## src/rtl/inta_sequencer.sv

```systemverilog
// Two-pulse 8086-mode interrupt-acknowledge sequencer for the PIC.
// Raises INT, latches the winning IR on the first INTA and drives the vector on the second.
module inta_sequencer #(
  parameter int unsigned Timeout = 64
) (
  input  logic       clk_i,
  input  logic       reset_i,
  input  logic       inta_n_i,
  input  logic       int_req_i,
  input  logic [2:0] highest_irq_i,
  input  logic [4:0] icw2_base_i,
  input  logic       aeoi_i,
  input  logic       send_vector_address_i,
  output logic       int_o,
  output logic       freeze_o,
  output logic [7:0] isr_set_o,
  output logic [7:0] irr_clear_o,
  output logic [7:0] isr_clear_o,
  output logic [7:0] data_out_o,
  output logic       data_oe_o,
  output logic       busy_o
);

  localparam int unsigned CntW = (Timeout > 2) ? $clog2(Timeout) : 1;

  localparam logic [2:0] StIdle = 3'd0;
  localparam logic [2:0] StReq  = 3'd1;
  localparam logic [2:0] StAck1 = 3'd2;
  localparam logic [2:0] StGap  = 3'd3;
  localparam logic [2:0] StAck2 = 3'd4;

  logic [2:0]      state_q, state_d;
  logic            inta_q;
  logic [2:0]      irq_lat_q, irq_lat_d;
  logic            spur_q, spur_d;
  logic [CntW-1:0] cnt_q, cnt_d;
  logic            int_q, int_d;
  logic            freeze_q, freeze_d;
  logic [7:0]      isr_set_q, isr_set_d;
  logic [7:0]      irr_clear_q, irr_clear_d;
  logic [7:0]      isr_clear_q, isr_clear_d;
  logic [7:0]      data_out_q, data_out_d;
  logic            data_oe_q, data_oe_d;
  logic            busy_q, busy_d;
  logic            fall, rise;

  assign fall = inta_q & ~inta_n_i;
  assign rise = ~inta_q & inta_n_i;

  always_comb begin
    state_d     = state_q;
    irq_lat_d   = irq_lat_q;
    spur_d      = spur_q;
    cnt_d       = cnt_q;
    int_d       = int_q;
    freeze_d    = freeze_q;
    isr_set_d   = '0;
    irr_clear_d = '0;
    isr_clear_d = '0;
    data_out_d  = data_out_q;
    data_oe_d   = data_oe_q;

    case (state_q)
      StIdle: begin
        if (int_req_i) begin
          state_d = StReq;
          int_d   = 1'b1;
        end
      end
      StReq: begin
        // int_req sampled at the fall decides between a real and a spurious acknowledge
        if (fall) begin
          state_d  = StAck1;
          int_d    = 1'b0;
          freeze_d = 1'b1;
          if (int_req_i) begin
            irq_lat_d   = highest_irq_i;
            spur_d      = 1'b0;
            isr_set_d   = 8'd1 << highest_irq_i;
            irr_clear_d = 8'd1 << highest_irq_i;
          end else begin
            irq_lat_d = 3'd7;
            spur_d    = 1'b1;
          end
        end
      end
      StAck1: begin
        if (rise) begin
          state_d = StGap;
          cnt_d   = '0;
        end
      end
      StGap: begin
        if (fall) begin
          state_d    = StAck2;
          data_out_d = {icw2_base_i, irq_lat_q};
          data_oe_d  = send_vector_address_i;
        end else if (cnt_q == CntW'(Timeout - 1)) begin
          // Abort: ISR bit already set stays set
          state_d  = StIdle;
          freeze_d = 1'b0;
        end else begin
          cnt_d = cnt_q + 1'b1;
        end
      end
      StAck2: begin
        if (rise) begin
          state_d   = StIdle;
          data_oe_d = 1'b0;
          freeze_d  = 1'b0;
          if (aeoi_i && !spur_q) begin
            isr_clear_d = 8'd1 << irq_lat_q;
          end
        end else begin
          data_out_d = {icw2_base_i, irq_lat_q};
          data_oe_d  = send_vector_address_i;
        end
      end
      default: begin
        state_d = StIdle;
      end
    endcase

    busy_d = (state_d != StIdle);
  end

  always_ff @(posedge clk_i) begin
    if (reset_i) begin
      state_q     <= StIdle;
      inta_q      <= 1'b1;
      irq_lat_q   <= '0;
      spur_q      <= 1'b0;
      cnt_q       <= '0;
      int_q       <= 1'b0;
      freeze_q    <= 1'b0;
      isr_set_q   <= '0;
      irr_clear_q <= '0;
      isr_clear_q <= '0;
      data_out_q  <= '0;
      data_oe_q   <= 1'b0;
      busy_q      <= 1'b0;
    end else begin
      state_q     <= state_d;
      inta_q      <= inta_n_i;
      irq_lat_q   <= irq_lat_d;
      spur_q      <= spur_d;
      cnt_q       <= cnt_d;
      int_q       <= int_d;
      freeze_q    <= freeze_d;
      isr_set_q   <= isr_set_d;
      irr_clear_q <= irr_clear_d;
      isr_clear_q <= isr_clear_d;
      data_out_q  <= data_out_d;
      data_oe_q   <= data_oe_d;
      busy_q      <= busy_d;
    end
  end

  assign int_o       = int_q;
  assign freeze_o    = freeze_q;
  assign isr_set_o   = isr_set_q;
  assign irr_clear_o = irr_clear_q;
  assign isr_clear_o = isr_clear_q;
  assign data_out_o  = data_out_q;
  assign data_oe_o   = data_oe_q;
  assign busy_o      = busy_q;

endmodule

```

## config.mk

```make
export PLATFORM = asap7
export DESIGN_NAME = inta_sequencer
export DESIGN_NICKNAME = d
export VERILOG_FILES = /design/src/rtl/inta_sequencer.sv
export SDC_FILE = /design/constraint.sdc
export NUM_CORES = 1
export LEC_CHECK = 0
export ABC_AREA = 1
export CAP_MARGIN = 15
export CORE_MARGIN = 1
export CORE_UTILIZATION = 30
export CORNER = TC
export CTS_CLUSTER_SIZE = 24
export DETAILED_ROUTE_END_ITERATION = 8
export DONT_BUFFER_PORTS = 1
export GPL_TIMING_DRIVEN = 0
export SYNTH_ARGS = -nofsm -noshare
export SYNTH_HDL_FRONTEND = slang
export SYNTH_SLANG_ARGS = --single-unit
```

## constraint.sdc

```tcl
# times in ps, capacitances in fF
create_clock -name clk_i -period 290 [get_ports clk_i]
set_input_delay 0 -clock clk_i [delete_from_list [all_inputs] [get_ports clk_i]]
set_output_delay 0 -clock clk_i [all_outputs]
set_load 2 [all_outputs]
```

==> key figures, run 1 <==
Clocking
  • Clock Latency Late Sink: 56 ps
  • Setup Fix Bufs, Post-CTS: 0
  • Root Buffer: BUFx2
  • Clk sink count: 42
  • CTS max path bufs: 2
  • Clock Pin Slew Worst Setup and Hold Paths: 44 ps
  • # H-tree levels: 2
  • Num CTS Buffers: 5
  • CTS tree: done

Worst setup path
  • Most frequent CP cell: AOI21x1
  • R2R cell count: 8
  • RR Startpoint: state_q[2]
  • CP Buf/Inv Count: 3
  • Type of origin of the critical path: flop
  • Crit-path max cell delay: 80 ps
  • CP top delay family: flip-flops
  • FF-to-FF End: data_out_o[5]
  • Data arrival time of the worst path: 318 ps
  • CP max-delay cell: DFFHQNx1
  • Worst reg2reg setup slack: 13 ps
  • Critical path class: reg2reg
  • CP Max Fanout: 10
  • CP endpoint kind: flop
  • Req. time, crit path: 331 ps
  • Worst-path cell chain: INVx2, NOR3x2, AOI21x1, NOR2x2, BUFx12f, NAND2x2, BUFx2, AOI21x1

Timing
  • Endpoints failing hold: 0
  • Slew headroom: 0.784
  • Tcrit/Tclk final: 0.954
  • Clock Skew: 6.41 ps
  • Final setup fails: 0
  • Tightest Pin Transition: 69.0 ps
  • Fmax: 3610 MHz
  • RSZ-0062 raised after global routing: false
  • Slew Limit Fails: 0
  • Crit path time final: 277 ps
  • Sum Neg Setup Slack: 0 ps

Finish
  • Layout Area Growth over Synthesis: 25.2%
  • Fin cells: 371
  • # diodes: 0
  • Ratio of cells with drive above 1 in the final layout: 0.381
  • Fin nets: 312
  • Fill count: 462
  • Post-route cell area: 37.1 um^2
  • Multi-input gate area: 13.8 um^2
  • FF+latch area: 12.3 um^2

Die
  • Io pins: 50
  • Initial Util: 0.308
  • Row cnt: 36
  • Die H: 11.9 um
  • Die area: 142 um^2
  • Core area: 96.1 um^2
  • DIE WIDTH: 11.9 um

Route
  • Post-DR wirelength/cell: 1.35 um
  • DRC Markers: 0
  • DR pass1 iterations: 3
  • Vias: 1,921
  • WL final: 499 um
  • ANT nets after route: 0
  • Vias per cell: 5.18
  • Detailed Route Iter0 Violations: 31

Synthesis
  • Top post-synthesis cells by area: DFFHQNx1, INVx1, AOI21x1, NOR2x1, NAND2x1
  • Cell variety after synth: 26
  • Mapped Area: 29.6 um^2
  • Post-synth top area cell: DFFHQNx1
  • Mean Syn Cell Area: 0.127 um^2
  • Synthesized instance count: 233
  • Top cell type's share of synthesized area: 0.414
  • Seq/Total Area, Yosys: 0.414
  • Synthesized net count: 247
  • Yosys warning count: 1
  • Synth Register Bits: 42

Global routing
  • Largest net degree at the start of global routing: 15
  • First-pass GRT wire length: 825 um
  • Tot GR Track Use: 0.0457
  • Grt ovf: 0
  • Vias in the first global route: 1,896

Place
  • GP Congestion: 0.517
  • Placed Cells: 305
  • Hpwl dp: 372 um
  • I/O Buffers: 0
  • Post-Place Cell Area: 31.7 um^2

Hold path
  • Hold Path End: data_out_o[4]
  • Hold Crit Class: in2reg
  • HP Start: reset_i
  • Hold path cells: 4

Flow run
  • Max Cap Viol: 0

Power
  • VDD IR max: 3.19 mV
  • P per Cell Area: 9470 nW/um^2
  • Pwr Total: 0.351 mW
  • Lkg Pwr: 33.0 nW

Outcome
  • Status: finished clean
## per-layer routing
| metal | global-route usage | vias to the layer above | wire, um |
|---|---|---|---|
| M7 | 0 | - | 0 |
| M3 | 0.0934 | 95 | 242 |
| M6 | 0 | 0 | 0 |
| M5 | 0.0113 | 0 | 15 |
| M4 | 0.0236 | 19 | 63 |
| M1 | - | 834 | - |
| M2 | 0.0943 | 973 | 177 |
## where the power goes
part | total, mW | internal (mW) | switching [mW]
clock network | 0.130 | 0.0684 | 0.0614
registers | 0.180 | 0.176 | 0.00446
logic | 0.0410 | 0.0179 | 0.0231
## synth_stat cells
library cell  count
BUFx6f            1
OAI21x1          10
OA21x2            4
INVx3             1
AO21x1            2
INVx1            49
NAND3x1           3
NOR2x2            4
OR2x2             3
BUFx12f           1
DFFHQNx1         42
NOR3x2            1
AOI21x1          18
AND2x2           10
NAND2x1          20
AND3x1            4
AOI221x1          2
INVx2             2
NOR2x1           24
AND4x1            4
OR3x1             3
XOR2x2            1
BUFx2            11
NAND2x2           6
OR3x2             1
AOI211x1          6
## timing repair
action,CTS,global route
setup endpoints to repair,0,6
hold buffers,58,0
hold endpoints to repair,42,0
resized for setup,0,2
## registers in the layout (all words and copies together) (netlist names)
signal,flops
irr_clear_o,8
freeze_o,1
data_out_o,8
state_q,3
inta_q,1
busy_o,1
isr_clear_o,8
spur_q,1
cnt_q,6
irq_lat_q,3
int_o,1
data_oe_o,1
## placed cells by master (no fill, tap or decap), types with 4 or more instances in the layout
cell	instances
OAI21x1	10
NAND2x1	20
NAND2x2	6
AOI211x1	6
BUFx2	74
AND2x2	10
OA21x2	4
INVx1	49
NOR2x2	4
AOI21x1	18
AND3x1	4
NOR2x1	24
DFFHQNx1	40
AND4x1	4
## metrics by stage
step,worst slack (ps),hold WS (ps),util
floorplan,36.6,3.56,-
global placement,15.9,4.87,0.330
detailed placement,15.0,4.55,0.330
CTS,7.26,3.10,0.386
global route,2.90,3.83,0.386
finish,13.2,4.86,0.386
## worst max path at each step
stage | cells past startpoint | slack (ps) | endpoint | start
after CTS | 7 | 7 | data_out_o[5] | state_q[0]
after global placement | 6 | 16 | data_out_o[3] | state_q[0]
after floorplan | 7 | 37 | data_out_o[5] | state_q[0]
after global routing | 8 | 3 | data_out_o[6] | state_q[2]
after detailed placement | 6 | 15 | data_out_o[3] | state_q[0]
final | 8 | 13 | data_out_o[5] | state_q[2]
## worst reg2reg max path: stages, from the launching register on
cell and delay [ps]:
DFFHQNx1 80, INVx2 21, NOR3x2 27, AOI21x1 31, NOR2x2 32, BUFx12f 30, NAND2x2 13, BUFx2 20
AOI21x1 10
## layout make-up
type,count,share of cell area
Multi-Input combinational cell,126,0.373
Sequential cell,42,0.331
Timing Repair Buffer,58,0.114
Inverter,52,0.0629
Tap cell,72,0.0566
Buffer,13,0.0327
Clock buffer,7,0.0271
Clock inverter,1,0.00275
## kinds of logic after synthesis
kind of cell / after synthesis / share of synthesized area
compound gates: 42 / 0.179
simple gates: 83 / 0.282
xor+xnor: 1 / 0.00542
buf+inv: 65 / 0.120
flops: 42 / 0.414
Power figures use the tool's default switching activity.
==> run 2, diff against run 1 <==
ABC_AREA = 0   (was 1)
==> key figures, run 2 <==
Worst setup path
  • CP Buf/Inv Count: 2 (-1)
  • Critical path class: reg2reg
  • CP max-delay cell: DFFHQNx1
  • Crit-path max cell delay: 68 ps (-12 ps)
  • CP endpoint kind: flop
  • Req. time, crit path: 346 ps (+15 ps)
  • Data arrival time of the worst path: 339 ps (+21 ps)
  • Most frequent CP cell: OR2x2
  • CP top delay family: simple AND/OR/NAND/NOR gates
  • Type of origin of the critical path: flop
  • Worst-path cell chain: OR2x2, OR4x1, AO21x1, BUFx6f, OR2x2, BUFx2, OA211x2
  • CP Max Fanout: 10 (unchanged)

Route
  • ANT nets after route: 0 (unchanged)
  • WL M3: 229 um (-5.4%)
  • WL final: 485 um (-2.8%)
  • Vias: 1,843 (-4.1%)
  • Routed wl M4: 44 um (-30%)
  • Post-DR wirelength/cell: 1.48 um (+10%)
  • DRC Markers: 0 (unchanged)
  • Vias per cell: 5.64 (+8.8%)
  • DR pass1 iterations: 4 (+1)
  • Detailed Route Iter0 Violations: 28 (-9.7%)
  • Wl on M2: 182 um (+2.8%)

Outcome
  • Status: finished with violations
  • Failing checks: hold timing

Synthesis
  • Mapped Area: 26.2 um^2 (-11%)
  • Mean Syn Cell Area: 0.125 um^2 (-1.6%)
  • Yosys warning count: 1 (unchanged)
  • Commonest cells in the netlist: INVx1, DFFHQNx1, AND3x1, OA211x2
  • Post-synth ARST share: 0 (unchanged)
  • Synthesized instance count: 210 (-9.9%)
  • Ys flop type: DFFHQNx1
  • Post-synth top area cell: DFFHQNx1
  • Top post-synthesis cells by area: DFFHQNx1, INVx1, OA211x2, AND3x1, AND2x2
  • Cell variety after synth: 29 (+12%)
  • Most common cell in the netlist: INVx1
  • Top cell type's share of synthesized area: 0.467 (+0.0529)
  • Synth Register Bits: 42 (unchanged)
  • Seq/Total Area, Yosys: 0.467 (+0.0529)
  • Synthesized net count: 224 (-9.3%)

Power
  • VDD IR max: 2.65 mV (-17%)
  • Reg power frac: 0.597 (+0.084)
  • Internal: 0.216 mW (-18%)
  • P per Cell Area: 9380 nW/um^2 (-0.96%)
  • Lkg Pwr: 29.2 nW (-12%)
  • Power share of the combinational group: 0.122 (+0.005)
  • Clk pwr share: 0.281 (-0.089)
  • Sw frac: 0.277 (+0.0231)
  • Switching power: 0.0826 mW (-7.2%)

Finish
  • # diodes: 0 (unchanged)
  • Fill count: 449 (-2.8%)
  • Post-route cell area: 31.8 um^2 (-14%)
  • Most frequent cells in the layout: BUFx2, INVx1, DFFHQNx1
  • Commonest non-fill, non-tap cell in the layout: BUFx2
  • Fin nets: 272 (-13%)
  • Fin cells: 327 (-12%)
  • Multi-input gate area: 10.7 um^2 (-22%)
  • Layout Area Growth over Synthesis: 21.3%
  • FF+latch area: 12.2 um^2 (-0.24%)
  • Ratio of cells with drive above 1 in the final layout: 0.402 (+0.0203)

Clocking
  • Post-CTS Resized: 0 (unchanged)
  • Clk sink count: 42 (unchanged)
  • Num CTS Buffers: 5 (unchanged)
  • # H-tree levels: 2 (unchanged)
  • Root Buffer: BUFx2
  • CTS max path bufs: 2 (unchanged)
  • Clock Pin Slew Worst Setup and Hold Paths: 43 ps (about the same)
  • CTS tree: done
  • Clock Latency Late Sink: 56 ps (about the same)

Die
  • Row cnt: 34 (-5.6%)
  • Core area: 85.3 um^2 (-11%)
  • Die area: 129 um^2 (-9.5%)
  • Io pins: 50 (unchanged)
  • Initial Util: 0.308 (-0.000335)
  • DIE WIDTH: 11.4 um (-4.9%)
  • Die H: 11.4 um (-4.9%)

Global routing
  • First-pass GRT wire length: 755 um (-8.5%)
  • Tot GR Track Use: 0.0466 (+0.000909)
  • Grt ovf: 0 (unchanged)
  • Vias in the first global route: 1,771 (-6.6%)
  • Largest net degree at the start of global routing: 15 (unchanged)

Timing
  • Worst Hold Margin: -0.368 ps (-5.23 ps)
  • Endpoints failing hold: 1 (+1)
  • Fmax: 3530 MHz (-2.2%)
  • Final setup fails: 0 (unchanged)
  • Tightest Pin Transition: 70.1 ps (+1.09 ps)
  • Tcrit/Tclk final: 0.976 (+0.0217)
  • Fin worst setup slack: 6.94 ps (-6.29 ps)
  • RSZ-0062 raised after global routing: false
  • Slew headroom: 0.781 (-0.00340)
  • Slew Limit Fails: 0 (unchanged)
  • Crit path time final: 283 ps (+6.29 ps)
  • Sum Neg Setup Slack: 0 ps (unchanged)
  • Clock Skew: 5.37 ps (-1.04 ps)

Hold path
  • Hold Crit Class: in2reg

Place
  • Post-Place Cell Area: 28.2 um^2 (-11%)
  • Placed Cells: 278 (-8.9%)
  • DP Worst Slack: 15.1 ps (+0.0912 ps)
  • I/O Buffers: 0 (unchanged)
  • GP Congestion: 0.504 (-2.6%)
  • Hpwl dp: 348 um (-6.6%)

Flow run
  • Max Cap Viol: 0 (unchanged)
-- run 2: changes by cell type in the layout (fill, tap and decap cells not counted), sizes merged, moves of 13 or more --
cell / delta
NAND2: -19
NOR2: -21
BUF: -17
OA211: +15
AND3: +13
AOI21: -15
-- run 2: metrics by stage --
stage,total power [mW],util
finish,0.299,0.373
global route,0.306,0.373
CTS,0.299,0.371
detailed placement,0.214,0.331
global placement,0.214,0.331
floorplan,0.211,-
-- run 2: repair_timing --
item                       in CTS  in global routing
hold endpoints to repair       35                  2
hold buffers                   38                  2
setup endpoints to repair       0                  2
setup buffers                   0                  1
-- run 2: layout make-up --
class,instances,share of cell area
clock inverter,3,0.00778
buffer,15,0.0385
clock buffer,5,0.0114
sequential,42,0.385
timing repair buffer,41,0.0943
multi-input combinational,107,0.337
inverter,46,0.0646
tap,68,0.0623
-- run 2: kinds of logic (layout without fill, tap and decap cells) --
group / after synthesis / in the layout / synth area share
compound gates: 35 / 35 / 0.156
simple gates: 72 / 72 / 0.252
buf+inv: 61 / 110 / 0.125
flops: 42 / 42 / 0.467
-- run 2: power by group through the flow --
stage / logic, mW / registers (mW) / clock network [mW]
6_report: 0.0364 / 0.178 / 0.0839
2_1_floorplan: 0.0249 / 0.186 / 0
3_3_place_gp: 0.0277 / 0.186 / 0
5_1_grt: 0.0385 / 0.179 / 0.0892
4_1_cts: 0.0359 / 0.178 / 0.0849
3_5_place_dp: 0.0278 / 0.186 / 0
-- run 2: path summary, 6_finish.rpt --
kind / to / startpoint / cells after the start / slack (ps)
setup / recovery: data_out_o[4] / inta_q / 7 / 7
hold / removal: cnt_q[5] / reset_i / 4 / -0.4
setup reg to reg: data_out_o[4] / inta_q / 7 / 7
hold reg to reg: freeze_o / freeze_o / 1 / 60
-- run 2: worst min-delay path: cells and delay by family --
kind / cells / cell delay, ps
buffers and inverters: 3 / 63
AO/OA/AOI/OAI: 1 / 12
-- run 2: layer usage --
metal	vias to the layer above	global-route usage	share of wire
M7	-	0	0
M6	0	0	0
M5	0	0.0189	0.060
M4	32	0.0211	0.091
M3	84	0.0982	0.47
M2	954	0.0891	0.38
M1	773	-	-
==> run 3, diff against run 2 <==
ABC_AREA = unset   (was 0)
CORE_UTILIZATION = 38   (was 30)
GPL_ROUTABILITY_DRIVEN = 0   (was unset)
==> key figures, run 3 (synthesized netlist as in run 2, its figures left out) <==
Power
  • Internal: 0.250 mW (+16%)
  • VDD IR max: 3.32 mV (+25%)
  • Clk pwr share: 0.345 (+0.064)
  • Reg power frac: 0.543 (-0.054)
  • Sw frac: 0.239 (-0.0380)
  • P per Cell Area: 10,300 nW/um^2 (+9.3%)
  • Power share of the combinational group: 0.113 (-0.009)
  • Lkg Pwr: 30.0 nW (+2.8%)
  • Switching power: 0.0784 mW (-5.1%)

Worst setup path
  • RR Startpoint: inta_q
  • CP endpoint kind: flop
  • Type of origin of the critical path: flop
  • Most frequent CP cell: OR2x2
  • Worst-path cell chain: OR2x2, OR4x1, AO21x1, BUFx6f, OR2x2, BUFx2, OA211x2
  • Crit-path max cell delay: 69 ps (about the same)
  • Critical path origin: inta_q
  • Critical path class: reg2reg
  • CP max-delay cell: DFFHQNx1
  • Data arrival time of the worst path: 339 ps (about the same)
  • CP Buf/Inv Count: 2 (unchanged)
  • CP Max Fanout: 10 (unchanged)
  • CP top delay family: simple AND/OR/NAND/NOR gates
  • Req. time, crit path: 345 ps (about the same)

Finish
  • Multi-input gate area: 10.7 um^2 (unchanged)
  • Layout Area Growth over Synthesis: 22.1%
  • # diodes: 0 (unchanged)
  • Fill count: 389 (-13%)
  • Commonest non-fill, non-tap cell in the layout: BUFx2
  • Finished Core Util: 0.479 (+0.105)
  • Fin nets: 273 (+0.37%)
  • FF+latch area: 12.2 um^2 (unchanged)
  • Most frequent cells in the layout: BUFx2, INVx1, DFFHQNx1
  • Ratio of cells with drive above 1 in the final layout: 0.404 (+0.00230)

Timing
  • Final setup fails: 0 (unchanged)
  • RSZ-0062 raised after global routing: false
  • Sum Neg Setup Slack: 0 ps (unchanged)
  • Clock Skew: 4.73 ps (-0.642 ps)
  • Slew headroom: 0.775 (-0.00606)
  • Fmax: 3520 MHz (-0.27%)
  • Tcrit/Tclk final: 0.979 (+0.00262)
  • Crit path time final: 284 ps (+0.760 ps)
  • Tightest Pin Transition: 72.1 ps (+1.94 ps)
  • Endpoints failing hold: 0 (-1)
  • Slew Limit Fails: 0 (unchanged)

Clocking
  • Post-CTS Resized: 0 (unchanged)
  • Clock Latency Late Sink: 54 ps (-2 ps)
  • Root Buffer: BUFx2
  • Clock Pin Slew Worst Setup and Hold Paths: 38 ps (-4 ps)
  • Num CTS Buffers: 5 (unchanged)
  • CTS max path bufs: 2 (unchanged)
  • CTS tree: done
  • Clk sink count: 42 (unchanged)
  • # H-tree levels: 2 (unchanged)

Route
  • ANT nets after route: 0 (unchanged)
  • Vias: 1,889 (+2.5%)
  • DR pass1 iterations: 4 (unchanged)
  • Detailed Route Iter0 Violations: 68 (+140%)
  • DRC Markers: 0 (unchanged)
  • Post-DR wirelength/cell: 1.50 um (+1.3%)
  • WL final: 481 um (-0.82%)
  • Vias per cell: 5.90 (+4.7%)

Hold path
  • HP Start: inta_n_i
  • Hold Crit Class: in2reg

Die
  • Initial Util: 0.392 (+0.0844)
  • Io pins: 50 (unchanged)
  • Core area: 66.9 um^2 (-22%)
  • Die H: 10.3 um (-9.2%)
  • Die area: 106 um^2 (-18%)
  • Row cnt: 30 (-12%)
  • DIE WIDTH: 10.3 um (-9.2%)

Place
  • I/O Buffers: 0 (unchanged)
  • Hpwl dp: 337 um (-3.1%)

Global routing
  • First-pass GRT wire length: 794 um (+5.2%)
  • Grt ovf: 0 (unchanged)
  • Vias in the first global route: 1,806 (+2.0%)
  • Tot GR Track Use: 0.0578 (+0.0112)
  • Largest net degree at the start of global routing: 14 (-1)

Outcome
  • Status: finished clean

Flow run
  • Max Cap Viol: 0 (unchanged)
[run 3: changes by cell type in the layout (fill, tap and decap cells not counted)]
cell	before	now
BUFx2	57	58
BUFx24	0	1
INVx3	2	1
BUFx3	2	3
INVx5	1	0
[run 3: final timing paths]
kind / end / slack [ps] / depth (start not counted)
max: data_out_o[3] / 6 / 7
min: freeze_o / 4 / 4
max reg2reg: data_out_o[3] / 6 / 7
min reg2reg: freeze_o / 61 / 1
[run 3: metrics by stage]
step | total power [mW] | hold slack, ps | cells | area [um^2] | setup WS [ps]
2_1_floorplan | 0.211 | 1.85 | 210 | 26.2 | 34.7
3_3_place_gp | 0.214 | 2.85 | 270 | 28.0 | 17.0
3_5_place_dp | 0.214 | 2.89 | 270 | 28.0 | 16.3
4_1_cts | 0.329 | 1.27 | 317 | 31.8 | 5.97
5_1_grt | 0.338 | 0.512 | 320 | 32.0 | 0.353
6_report | 0.328 | 3.74 | 320 | 32.0 | 6.18
[run 3: tightest hold or removal path, stage by stage]
cell,delay (ps)
OR2x2,17
NOR3x1,17
NAND2x1,21
AOI221x1,19
[run 3: what timing repair did]
item | 4_1_cts | 5_1_grt
hold buffers | 39 | 1
hold endpoints to repair | 35 | 1
endpoints found under the setup margin | 0 | 3
setup buffers | 0 | 2
[run 3: layout make-up]
| class | instances | area share |
|---|---|---|
| Inverter | 46 | 0.0642 |
| Timing Repair Buffer | 42 | 0.0965 |
| Multi-Input combinational cell | 107 | 0.335 |
| Clock inverter | 1 | 0.00228 |
| Buffer | 15 | 0.0382 |
| Tap cell | 60 | 0.0546 |
| Clock buffer | 7 | 0.0273 |
| Sequential cell | 42 | 0.382 |
[run 3: power groups by stage]
stage / logic [mW] / registers (mW) / clock network (mW)
6_report: 0.0370 / 0.178 / 0.113
3_3_place_gp: 0.0276 / 0.186 / 0
2_1_floorplan: 0.0249 / 0.186 / 0
5_1_grt: 0.0392 / 0.178 / 0.120
4_1_cts: 0.0358 / 0.178 / 0.115
3_5_place_dp: 0.0277 / 0.186 / 0
[run 3: metal layers]
layer  global-route usage  routed length (um)
M2                  0.112                 175
M3                  0.120                 236
M4                 0.0243                  40
M5                 0.0245                  29
M6                      0                   0
M7                      0                   0
